File: src/rtl/mutative_types.sv
// Shared types and constants for the cache-to-memory path.
package mutative_types;

    // Byte offset bits inside one 32-byte cache line.
    localparam int OFFSET_BITS = 5;

    // Line and memory beat geometry.
    localparam int LINE_WIDTH  = 256;
    localparam int BEAT_WIDTH  = 64;
    localparam int BEATS       = LINE_WIDTH / BEAT_WIDTH;
    localparam int CNT_WIDTH   = $clog2(BEATS);
    localparam int BEAT_SHIFT  = $clog2(BEAT_WIDTH);
    localparam int LINE_IDX_W  = $clog2(LINE_WIDTH);

    // Line adapter control states.
    typedef enum logic [2:0] {
        IDLE     = 3'd0,
        RD_REQ   = 3'd1,
        RD_DATA  = 3'd2,
        WR_BURST = 3'd3,
        RESP     = 3'd4
    } adapter_state_t;

endpackage

File: src/rtl/cacheline_adapter.sv
// Converts 256-bit cache line fills / write-backs into 4-beat 64-bit bursts.
// All outputs are decoded from registered state and captured data only, so
// nothing on dfp_* reaches bmem_* combinationally.
module cacheline_adapter
    import mutative_types::*;
(
    input  logic                  clk,
    input  logic                  rst,
    input  logic [31:0]           dfp_addr,
    input  logic                  dfp_read,
    input  logic                  dfp_write,
    input  logic [LINE_WIDTH-1:0] dfp_wdata,
    output logic [LINE_WIDTH-1:0] dfp_rdata,
    output logic                  dfp_resp,
    output logic [31:0]           bmem_addr,
    output logic                  bmem_read,
    output logic                  bmem_write,
    output logic [BEAT_WIDTH-1:0] bmem_wdata,
    input  logic                  bmem_ready,
    input  logic [BEAT_WIDTH-1:0] bmem_rdata,
    input  logic                  bmem_rvalid
);

    adapter_state_t          r_state;
    adapter_state_t          w_next_state;
    logic [CNT_WIDTH-1:0]    r_cnt;
    logic [31:0]             r_addr;
    logic [LINE_WIDTH-1:0]   r_line;
    logic [LINE_WIDTH-1:0]   r_wbuf;
    logic [LINE_IDX_W-1:0]   w_beat_base;
    logic                    w_take_wr;
    logic                    w_take_rd;
    logic                    w_rd_beat;
    logic                    w_wr_beat;
    logic                    w_last_beat;
    logic                    w_unused_offset;

    // Offset bits of the line address are intentionally dropped.
    assign w_unused_offset = ^dfp_addr[OFFSET_BITS-1:0];

    // Bit position of the current beat within the line.
    assign w_beat_base = {r_cnt, {BEAT_SHIFT{1'b0}}};
    assign w_last_beat = (r_cnt == CNT_WIDTH'(BEATS - 1));

    // Next-state decode; a pending write always wins over a pending read.
    always_comb begin
        w_next_state = r_state;
        w_take_wr    = 1'b0;
        w_take_rd    = 1'b0;
        w_rd_beat    = 1'b0;
        w_wr_beat    = 1'b0;
        case (r_state)
            IDLE: begin
                if (dfp_write) begin
                    w_take_wr    = 1'b1;
                    w_next_state = WR_BURST;
                end else if (dfp_read) begin
                    w_take_rd    = 1'b1;
                    w_next_state = RD_REQ;
                end else begin
                    w_next_state = IDLE;
                end
            end
            RD_REQ: begin
                if (bmem_ready) begin
                    w_next_state = RD_DATA;
                end else begin
                    w_next_state = RD_REQ;
                end
            end
            RD_DATA: begin
                if (bmem_rvalid) begin
                    w_rd_beat    = 1'b1;
                    w_next_state = w_last_beat ? RESP : RD_DATA;
                end else begin
                    w_next_state = RD_DATA;
                end
            end
            WR_BURST: begin
                if (bmem_ready) begin
                    w_wr_beat    = 1'b1;
                    w_next_state = w_last_beat ? RESP : WR_BURST;
                end else begin
                    w_next_state = WR_BURST;
                end
            end
            RESP: begin
                w_next_state = IDLE;
            end
            default: begin
                w_next_state = IDLE;
            end
        endcase
    end

    // State register; reset abandons any transaction without a response.
    always_ff @(posedge clk) begin
        if (rst) begin
            r_state <= IDLE;
        end else begin
            r_state <= w_next_state;
        end
    end

    // Beat counter, captured address, write buffer and assembled fill line.
    always_ff @(posedge clk) begin
        if (rst) begin
            r_cnt  <= '0;
            r_addr <= '0;
            r_wbuf <= '0;
            r_line <= '0;
        end else begin
            if (w_take_wr || w_take_rd) begin
                r_cnt  <= '0;
                r_addr <= {dfp_addr[31:OFFSET_BITS], {OFFSET_BITS{1'b0}}};
            end else if (w_rd_beat || w_wr_beat) begin
                r_cnt  <= r_cnt + CNT_WIDTH'(1);
            end
            if (w_take_wr) begin
                r_wbuf <= dfp_wdata;
            end
            if (w_rd_beat) begin
                r_line[w_beat_base +: BEAT_WIDTH] <= bmem_rdata;
            end
        end
    end

    assign dfp_rdata  = r_line;
    assign dfp_resp   = (r_state == RESP);
    assign bmem_addr  = r_addr;
    assign bmem_read  = (r_state == RD_REQ);
    assign bmem_write = (r_state == WR_BURST);
    assign bmem_wdata = r_wbuf[w_beat_base +: BEAT_WIDTH];

endmodule

File: config.mk
export PLATFORM = asap7
export DESIGN_NAME = cacheline_adapter
export DESIGN_NICKNAME = d
export VERILOG_FILES = /design/src/rtl/mutative_types.sv /design/src/rtl/cacheline_adapter.sv
export SDC_FILE = /design/constraint.sdc
export NUM_CORES = 1
export LEC_CHECK = 0
export BUFFER_PORTS_ARGS = -buffer_cell BUFx2_ASAP7_75t_R
export CORE_MARGIN = 1.2
export CORE_UTILIZATION = 50
export CORNER = BC
export CTS_CLUSTER_DIAMETER = 10
export DETAILED_ROUTE_END_ITERATION = 7
export PLACE_DENSITY_LB_ADDON = 0.12
export SLEW_MARGIN = 20
export SYNTH_ARGS = -nofsm -noshare
export SYNTH_HDL_FRONTEND = slang
export SYNTH_SLANG_ARGS = --single-unit
File: constraint.sdc
# times in ps, capacitances in fF
create_clock -name clk -period 520 [get_ports clk]
set_input_delay 104 -clock clk [delete_from_list [all_inputs] [get_ports clk]]
set_output_delay 104 -clock clk [all_outputs]
set_load 2 [all_outputs]
==> impl_metrics.env, run 1 <==
export IMPL_synth_ff_latch_count=544
export IMPL_finalHoldViolations=0
export IMPL_dp_hpwl_mm=6.674
export IMPL_drt_iter0_drc=738
export IMPL_avgSynthCellArea_um2=0.1291
export IMPL_syn_inst=2697
export IMPL_finalPower_mw=3.750
export IMPL_start_util=0.5055
export IMPL_dieWidth_um=28.79
export IMPL_final_area_um2=404.3
export IMPL_synth_common_cells="DFFHQNx1 (544), INVx1 (417), OA211x2 (349)"
export IMPL_cts_buffer_depth=3
export IMPL_synth_most_common_cell="DFFHQNx1"
export IMPL_row_count=97
export IMPL_vdd_ir_drop_max_v=0.004796
export IMPL_overflow=0
export IMPL_antenna_cells=0
export IMPL_grt_pass1_vias=23870
export IMPL_yosys_area_top_type_share=0.4556
export IMPL_ioPinCount=713
export IMPL_finalCritPeriodShare=0.8610
export IMPL_placement_cell_area_um2=390.3
export IMPL_ys_warn_count=1
export IMPL_clock_latency_ps=77
export IMPL_chipHeight_um=28.79
export IMPL_tns_ps=0
export IMPL_drc_errors=0
export IMPL_wl_per_cell_um=2.656
export IMPL_hold_path_class="in -> reg"
export IMPL_synth_top_area_cell="DFFHQNx1"
export IMPL_asyncSetResetFlopFracSynth=0
export IMPL_place_congestion=0.5979
export IMPL_critPathCaptureType="output pin"
export IMPL_grt_max_degree=158
export IMPL_tightest_slew_ps=287.5
export IMPL_vias_per_cell=7.479
export IMPL_post_place_ws_ps=188.2
export IMPL_ys_types=27
export IMPL_p_per_area_nw_per_um2=9274
export IMPL_post_route_min_period_ps=447.7
export IMPL_clock_sinks=544
export IMPL_fillers=3720
export IMPL_leakage_nw=258.8
export IMPL_syn_cell_area_um2=348.1
export IMPL_whs_ps=42.83
export IMPL_maxCapViolations=0
export IMPL_seq_area_frac_synth=0.4556
export IMPL_port_buffers=702
export IMPL_ant_nets=0
export IMPL_synthFlopType="DFFHQNx1"
export IMPL_synthTopCellsByArea="DFFHQNx1 (46%), OA211x2 (12%), OAI21x1 (8.6%), NAND2x1 (7.2%), OR3x1 (6.4%)"
export IMPL_maxSlewViolCount=0
export IMPL_drive_gt1_frac=0.3964
export IMPL_rsz0062_at_grt="no"
export IMPL_nets=3598
export IMPL_cts_tree="built"
export IMPL_fmax_mhz=2234
export IMPL_crit_fanout=54
export IMPL_status="completed"
export IMPL_finalClockSkew_ps=7.233
export IMPL_clk_pin_slew_worst_paths_ps=15
export IMPL_cts_buffers_inserted=31
export IMPL_setup_ws_ps=72.30
export IMPL_grt_pass1_wl_mm=13.70
export IMPL_area_growth_pct=16.14
export IMPL_crit_arrival_ps=344
export IMPL_vias=26230
export IMPL_critPathLaunchType="register"
export IMPL_maxSlewHeadroom=0.1015
export IMPL_drt_wl_total_mm=9.315
export IMPL_grt_use_total=0.1281
export IMPL_hold_buffers=0
export IMPL_htree_num_levels=1
export IMPL_coreArea_um2=688.7
export IMPL_die_area_um2=828.7
export IMPL_worstPathRequired_ps=416
export IMPL_ctsRootBufferMaster="BUFx8"
export IMPL_cts_resized=0
export IMPL_path_class="reg -> out"
export IMPL_cts_setup_buffers=0
export IMPL_first_pass_iters=4
export IMPL_finalSetupViolations=0
-- cells in the final DEF (no fill, tap or decap), types with 5 or more instances in the layout --
cell	instances
BUFx16f	29
OAI21x1	258
OR3x1	256
BUFx4f	6
NOR2x1	65
OA211x2	349
INVx1	416
TIELOx1	5
BUFx3	13
BUFx6f	23
AND3x1	7
OR2x2	128
NAND2x1	287
DFFHQNx1	542
AO21x1	130
BUFx2	703
INVx3	7
-- per-stage QoR --
step,utilization,cells
CTS,0.5866,3506
finish,0.5870,3507
floorplan,-,2701
global placement,0.5667,3449
detailed placement,0.5667,3449
global route,0.5870,3507
-- worst max-delay path: stages (launching register included) --
cell      delay (ps)
DFFHQNx3          83
BUFx6f            43
NAND2x1           26
OA211x2           23
AO21x1            13
BUFx2             16
-- cell type report --
| cell class | count | area, µm² | share of cell area |
|---|---|---|---|
| Multi-Input combinational cell | 1501 | 150.3 | 0.3717 |
| Tie cell | 5 | 0.2187 | 0.0005409 |
| Timing Repair Buffer | 739 | 56.02 | 0.1385 |
| Sequential cell | 544 | 158.7 | 0.3924 |
| Inverter | 418 | 18.33 | 0.04533 |
| Tap cell | 243 | 7.086 | 0.01753 |
| Clock inverter | 14 | 2.420 | 0.005986 |
| Clock buffer | 43 | 11.28 | 0.02791 |
-- cell families (layout without fill, tap and decap cells) --
logic type	Yosys count	after routing	synth area share
buffers and inverters	651	1214	0.1127
AND/OR/NAND/NOR	760	760	0.1942
other	1	5	0.0001256
AO/OA/AOI/OAI	741	741	0.2373
flip-flops	544	544	0.4556
-- per-layer routing --
layer	global-route usage	wire length, µm	vias to the layer above
M5	0.04727	606	6
M4	0.05612	1277	457
M6	0	0	0
M7	0	0	-
M2	0.2976	3403	13970
M1	-	-	9926
M3	0.2327	4026	1867
-- final timing paths --
path,from,to,slack (ps),cells after the start
hold / removal,dfp_wdata[100],r_wbuf[100]$_SDFFE_PP0P_,43,2
setup / recovery,r_cnt[0]$_SDFFE_PP0P_,bmem_wdata[33],72,5
hold reg to reg,dfp_rdata[108]$_SDFFE_PP0P_,dfp_rdata[108]$_SDFFE_PP0P_,43,2
setup reg to reg,r_cnt[0]$_SDFFE_PP0P_,dfp_rdata[14]$_SDFFE_PP0P_,183,4
-- power by group --
part	leakage [nW]	internal [mW]	switching [mW]	total, mW
combinational	158	0.339	0.351	0.690
clock	12.2	0.629	0.597	1.23
sequential	88.8	1.76	0.0745	1.83
total	259	2.73	1.02	3.75
-- state kept, by name, indices dropped and copies added (netlist names) --
signal / flops
r_state: 3
r_cnt: 2
bmem_addr: 27
dfp_rdata: 256
r_wbuf: 256
Power figures use the tool's default switching activity.
==> run 2, diff against run 1 <==
Settings changed: CORE_UTILIZATION 50 to 49, MAX_ROUTING_LAYER set to M5.
Clock period 520 ps to 404 ps, I/O delays scaled along.
==> run 2 against run 1 <==
Compared with the run above:
- sequential cell count is the same
- clock skew shrank 0.49 ps
- cell count grew 0.31%
- critical path depth shrank 2
- via count shrank 0.18%
- critical endpoint is now bmem_wdata[27]
- largest power group unchanged
==> impl_metrics.env, run 2 (synthesis gave the netlist of run 1 again) <==
export IMPL_status="completed"
export IMPL_die_area_um2=844.2
export IMPL_fmax_mhz=2559
export IMPL_vias_per_cell=7.442
export IMPL_critPathCaptureType="output pin"
export IMPL_dp_hpwl_mm=6.740
export IMPL_tightest_slew_ps=259.1
export IMPL_crit_arrival_ps=310
export IMPL_overflow=0
export IMPL_ctsRootBufferMaster="BUFx8"
export IMPL_cts_buffers_inserted=31
export IMPL_nets=3608
export IMPL_vdd_ir_drop_max_v=0.006112
export IMPL_grt_use_total=0.1635
export IMPL_finalHoldViolations=0
export IMPL_grt_pass1_wl_mm=13.57
export IMPL_row_count=98
export IMPL_clk_pin_slew_worst_paths_ps=16
export IMPL_layout_cells_non_filler=3518
export IMPL_first_pass_iters=6
export IMPL_postLayoutCoreUtil=0.5770
export IMPL_drt_wl_total_mm=9.339
export IMPL_port_buffers=702
export IMPL_ioPinCount=713
export IMPL_place_inst=3461
export IMPL_maxCapViolations=0
export IMPL_area_growth_pct=16.52
export IMPL_finalClockSkew_ps=6.745
export IMPL_path_class="reg -> out"
export IMPL_maxSlewHeadroom=0.1904
export IMPL_finalCritPeriodShare=0.9672
export IMPL_antenna_cells=0
export IMPL_coreArea_um2=703.0
export IMPL_crit_fanout=67
export IMPL_dieWidth_um=29.06
export IMPL_ant_nets=0
export IMPL_placement_cell_area_um2=391.6
export IMPL_whs_ps=18.73
export IMPL_cts_buffer_depth=3
export IMPL_final_area_um2=405.7
export IMPL_grt_pass1_vias=23880
export IMPL_place_congestion=0.6453
export IMPL_final_cell_mix="BUFx2 (704), DFFHQNx1 (542), INVx1 (416)"
export IMPL_grt_max_degree=169
export IMPL_leakage_nw=261.1
export IMPL_cts_resized=0
export IMPL_drt_iter0_drc=789
export IMPL_htree_num_levels=1
export IMPL_layout_commonest_cell="BUFx2"
export IMPL_worstPathRequired_ps=323
export IMPL_maxSlewViolCount=0
export IMPL_start_util=0.4952
export IMPL_drive_gt1_frac=0.3979
export IMPL_clock_sinks=544
export IMPL_rsz0062_at_grt="no"
export IMPL_critPathLaunchType="register"
export IMPL_p_per_area_nw_per_um2=11890
export IMPL_vias=26180
export IMPL_hold_path_class="in -> reg"
export IMPL_cts_tree="built"
export IMPL_cts_setup_buffers=0
export IMPL_finalSetupViolations=0
export IMPL_chipHeight_um=29.06
export IMPL_tns_ps=0
export IMPL_clock_latency_ps=76
export IMPL_drc_errors=0
export IMPL_post_route_min_period_ps=390.8
export IMPL_hold_buffers=0
export IMPL_wl_per_cell_um=2.655
## run 2: cell count changes in the layout (fill, tap and decap cells not counted), moves of 2 or more
cell / previous run / this run
BUFx3: 13 / 25
BUFx24: 0 / 2
BUFx6f: 23 / 19
INVx3: 7 / 5
## run 2: stage by stage
step / power (mW) / setup slack, ps
6_report: 4.823 / 13.25
5_1_grt: 4.937 / 12.89
4_1_cts: 4.836 / 31.68
3_3_place_gp: 3.303 / 116.3
3_5_place_dp: 3.310 / 119.3
2_1_floorplan: 3.131 / 165.8
## run 2: power by group
group / total (mW) / leakage (nW) / switching (mW) / internal [mW]
registers: 2.36 / 88.8 / 0.0933 / 2.26
clock network: 1.57 / 12.2 / 0.764 / 0.807
logic: 0.894 / 160 / 0.455 / 0.439
## run 2: area by class of cell
| cell class | count | area, µm² |
|---|---|---|
| fillers | 3771 | 297.3 |
| flip-flops and latches | 544 | 158.7 |
| multi-input cells | 1501 | 150.3 |
| repair buffers | 749 | 57.36 |
| inverters | 418 | 18.33 |
| clock buffers | 43 | 11.24 |
| well taps | 246 | 7.173 |
| clock inverters | 12 | 2.377 |
| tie cells | 5 | 0.2187 |
## run 2: layer usage
layer  vias up  wire [µm]  global-route usage
M1        9944          -                   -
M5           0        699             0.05093
M2       13860       3507              0.3041
M3        1909       3953              0.2237
M7           -          0                   -
M6           0          0                   -
M4         468       1178             0.04318
## run 2: worst paths after layout
check | from | to | slack, ps | cells past startpoint
setup / recovery | r_cnt[1]$_SDFFE_PP0P_ | bmem_wdata[27] | 13 | 3
hold / removal | dfp_wdata[90] | r_wbuf[90]$_SDFFE_PP0P_ | 19 | 2
setup reg to reg | r_state[2]$_SDFF_PP0_ | r_wbuf[220]$_SDFFE_PP0P_ | 125 | 5
hold reg to reg | dfp_rdata[25]$_SDFFE_PP0P_ | dfp_rdata[25]$_SDFFE_PP0P_ | 43 | 2
## run 2: critical path, stage by stage (launching register included)
cell and delay [ps]:
DFFHQNx2 56, BUFx3 37, AO21x1 48, BUFx2 18
==> run 3, diff against run 2 <==
Settings changed: CORE_MARGIN 1.2 to not set, PLACE_DENSITY set to 0.78, PLACE_DENSITY_LB_ADDON 0.12 to not set, RECOVER_POWER set to 100.
==> run 3 against run 2 <==
Compared with the run above:
- die area fell by 2.7%
- combinational power rose by 0.8%
- highest routed layer unchanged
- global-route usage rose by 0.39 points
- setup slack got worse by 1.0 ps
- largest cell class unchanged
- via count rose by 0.52%
- largest power group unchanged
- clock skew rose by 4.8 ps
- sequential cell count did not move
- cell count rose by 0.28%
- hold slack got worse by 1.9 ps
==> impl_metrics.env, run 3 (synthesis gave the netlist of run 1 again) <==
export IMPL_place_congestion=0.6486
export IMPL_grt_use_total=0.1674
export IMPL_p_per_area_nw_per_um2=12350
export IMPL_finalCritPeriodShare=0.9698
export IMPL_grt_max_degree=126
export IMPL_setup_ws_ps=12.22
export IMPL_wl_m2_mm=3.177
export IMPL_port_buffers=702
export IMPL_layout_cells_non_filler=3528
export IMPL_whs_ps=16.83
export IMPL_antenna_cells=0
export IMPL_clock_sinks=544
export IMPL_cts_resized=0
export IMPL_row_count=98
export IMPL_maxSlewViolCount=0
export IMPL_final_area_um2=406.7
export IMPL_htree_num_levels=1
export IMPL_cts_buffers_inserted=30
export IMPL_vias_per_cell=7.460
export IMPL_worstPathRequired_ps=470
export IMPL_finalSetupViolations=0
export IMPL_dp_hpwl_mm=6.830
export IMPL_grt_pass1_wl_mm=13.52
export IMPL_crit_arrival_ps=458
export IMPL_route_m3_wl_mm=4.212
export IMPL_place_inst=3471
export IMPL_layout_commonest_cell="BUFx2"
export IMPL_ant_nets=0
export IMPL_ioPinCount=713
export IMPL_finalHoldViolations=0
export IMPL_nets=3616
export IMPL_drc_errors=0
export IMPL_p_int_mw=3.702
export IMPL_cpMaxStageDelayCell="DFFHQNx1"
export IMPL_maxSlewHeadroom=0.1177
export IMPL_rsz0062_at_grt="no"
export IMPL_power_switching_mw=1.321
export IMPL_cts_tree="built"
export IMPL_maxCapViolations=0
export IMPL_fillers=3641
export IMPL_chipHeight_um=28.66
export IMPL_critPathCaptureType="register"
export IMPL_leakage_nw=262.6
export IMPL_tightest_slew_ps=282.3
export IMPL_ctsRootBufferMaster="BUFx8"
export IMPL_placement_cell_area_um2=392.6
export IMPL_comb_power_share=0.179
export IMPL_cts_buffer_depth=3
export IMPL_path_class="reg -> reg"
export IMPL_m4_length_mm=1.295
export IMPL_dieWidth_um=28.66
export IMPL_clock_latency_ps=80
export IMPL_status="completed"
export IMPL_grt_pass1_vias=23210
export IMPL_vias=26320
export IMPL_tns_ps=0
export IMPL_wl_per_cell_um=2.624
export IMPL_final_cell_mix="BUFx2 (715), DFFHQNx1 (542), INVx1 (418)"
export IMPL_post_route_min_period_ps=391.8
export IMPL_vdd_ir_drop_max_v=0.006219
export IMPL_critPathLaunchType="register"
export IMPL_first_pass_iters=4
export IMPL_fmax_mhz=2552
export IMPL_clk_pin_slew_worst_paths_ps=17
export IMPL_crit_fanout=98
export IMPL_cpPeakStageDelay_ps=73
export IMPL_drive_gt1_frac=0.3979
export IMPL_start_util=0.4942
export IMPL_swShare=0.2630
export IMPL_coreArea_um2=704.4
export IMPL_power_frac_clock=0.351
export IMPL_drt_wl_total_mm=9.258
export IMPL_postLayoutCoreUtil=0.5774
export IMPL_area_growth_pct=16.83
export IMPL_die_area_um2=821.1
export IMPL_cts_setup_buffers=0
export IMPL_post_place_ws_ps=95.27
export IMPL_drt_iter0_drc=841
export IMPL_seqPwrFrac=0.469
export IMPL_finalPower_mw=5.024
export IMPL_overflow=0
export IMPL_crit_chain="AND3x4 -> NAND2x1 -> BUFx3 -> OR2x2 -> OA211x2"
export IMPL_hold_path_class="in -> reg"
export IMPL_finalClockSkew_ps=11.50
export IMPL_hold_buffers=0
run 3: cell types whose count changed in the layout (fill, tap and decap cells not counted), moves of 2 or more:
cell	delta
BUFx2	+11
BUFx24	+4
CKINVDCx5p33	-3
INVx1	+2
INVx6	-2
run 3: final timing paths:
path	end	from	slack, ps	cells after the start
max reg2reg	r_wbuf[218]$_SDFFE_PP0P_	r_state[2]$_SDFF_PP0_	12	5
min	r_wbuf[64]$_SDFFE_PP0P_	dfp_wdata[64]	17	2
max	r_wbuf[218]$_SDFFE_PP0P_	r_state[2]$_SDFF_PP0_	12	5
min reg2reg	dfp_rdata[1]$_SDFFE_PP0P_	dfp_rdata[1]$_SDFFE_PP0P_	43	2
run 3: layer usage:
metal / vias up / share of wire / global-route usage
M7: - / 0 / -
M6: 0 / 0 / -
M5: 0 / 0.062 / 0.04527
M4: 527 / 0.14 / 0.05102
M3: 1984 / 0.45 / 0.2449
M2: 13850 / 0.34 / 0.2919
M1: 9962 / - / -
run 3: power groups by stage:
stage	registers (mW)	clock network (mW)	logic (mW)
6_report	2.36	1.77	0.901
5_1_grt	2.36	1.83	0.939
4_1_cts	2.36	1.77	0.895
3_5_place_dp	2.43	0	0.890
3_3_place_gp	2.43	0	0.887
2_1_floorplan	2.41	0	0.718
run 3: area by class of cell:
class                      count  area, µm²  share of cell area
sequential                   544      158.7              0.3901
clock buffer                  47      13.72             0.03373
inverter                     418      18.28             0.04495
timing repair buffer         758      57.21              0.1407
multi-input combinational   1501      150.0              0.3689
clock inverter                 9      1.414            0.003477
tap                          246      7.173             0.01764
tie                            5     0.2187           0.0005377
run 3: critical path, delay by kind of cell, from the launching register on:
| kind | cells | cell delay [ps] |
|---|---|---|
| buffers and inverters | 1 | 65 |
| DFF | 1 | 73 |
| AOI/OAI and AO/OA | 1 | 20 |
| and+or+nand+nor | 3 | 129 |
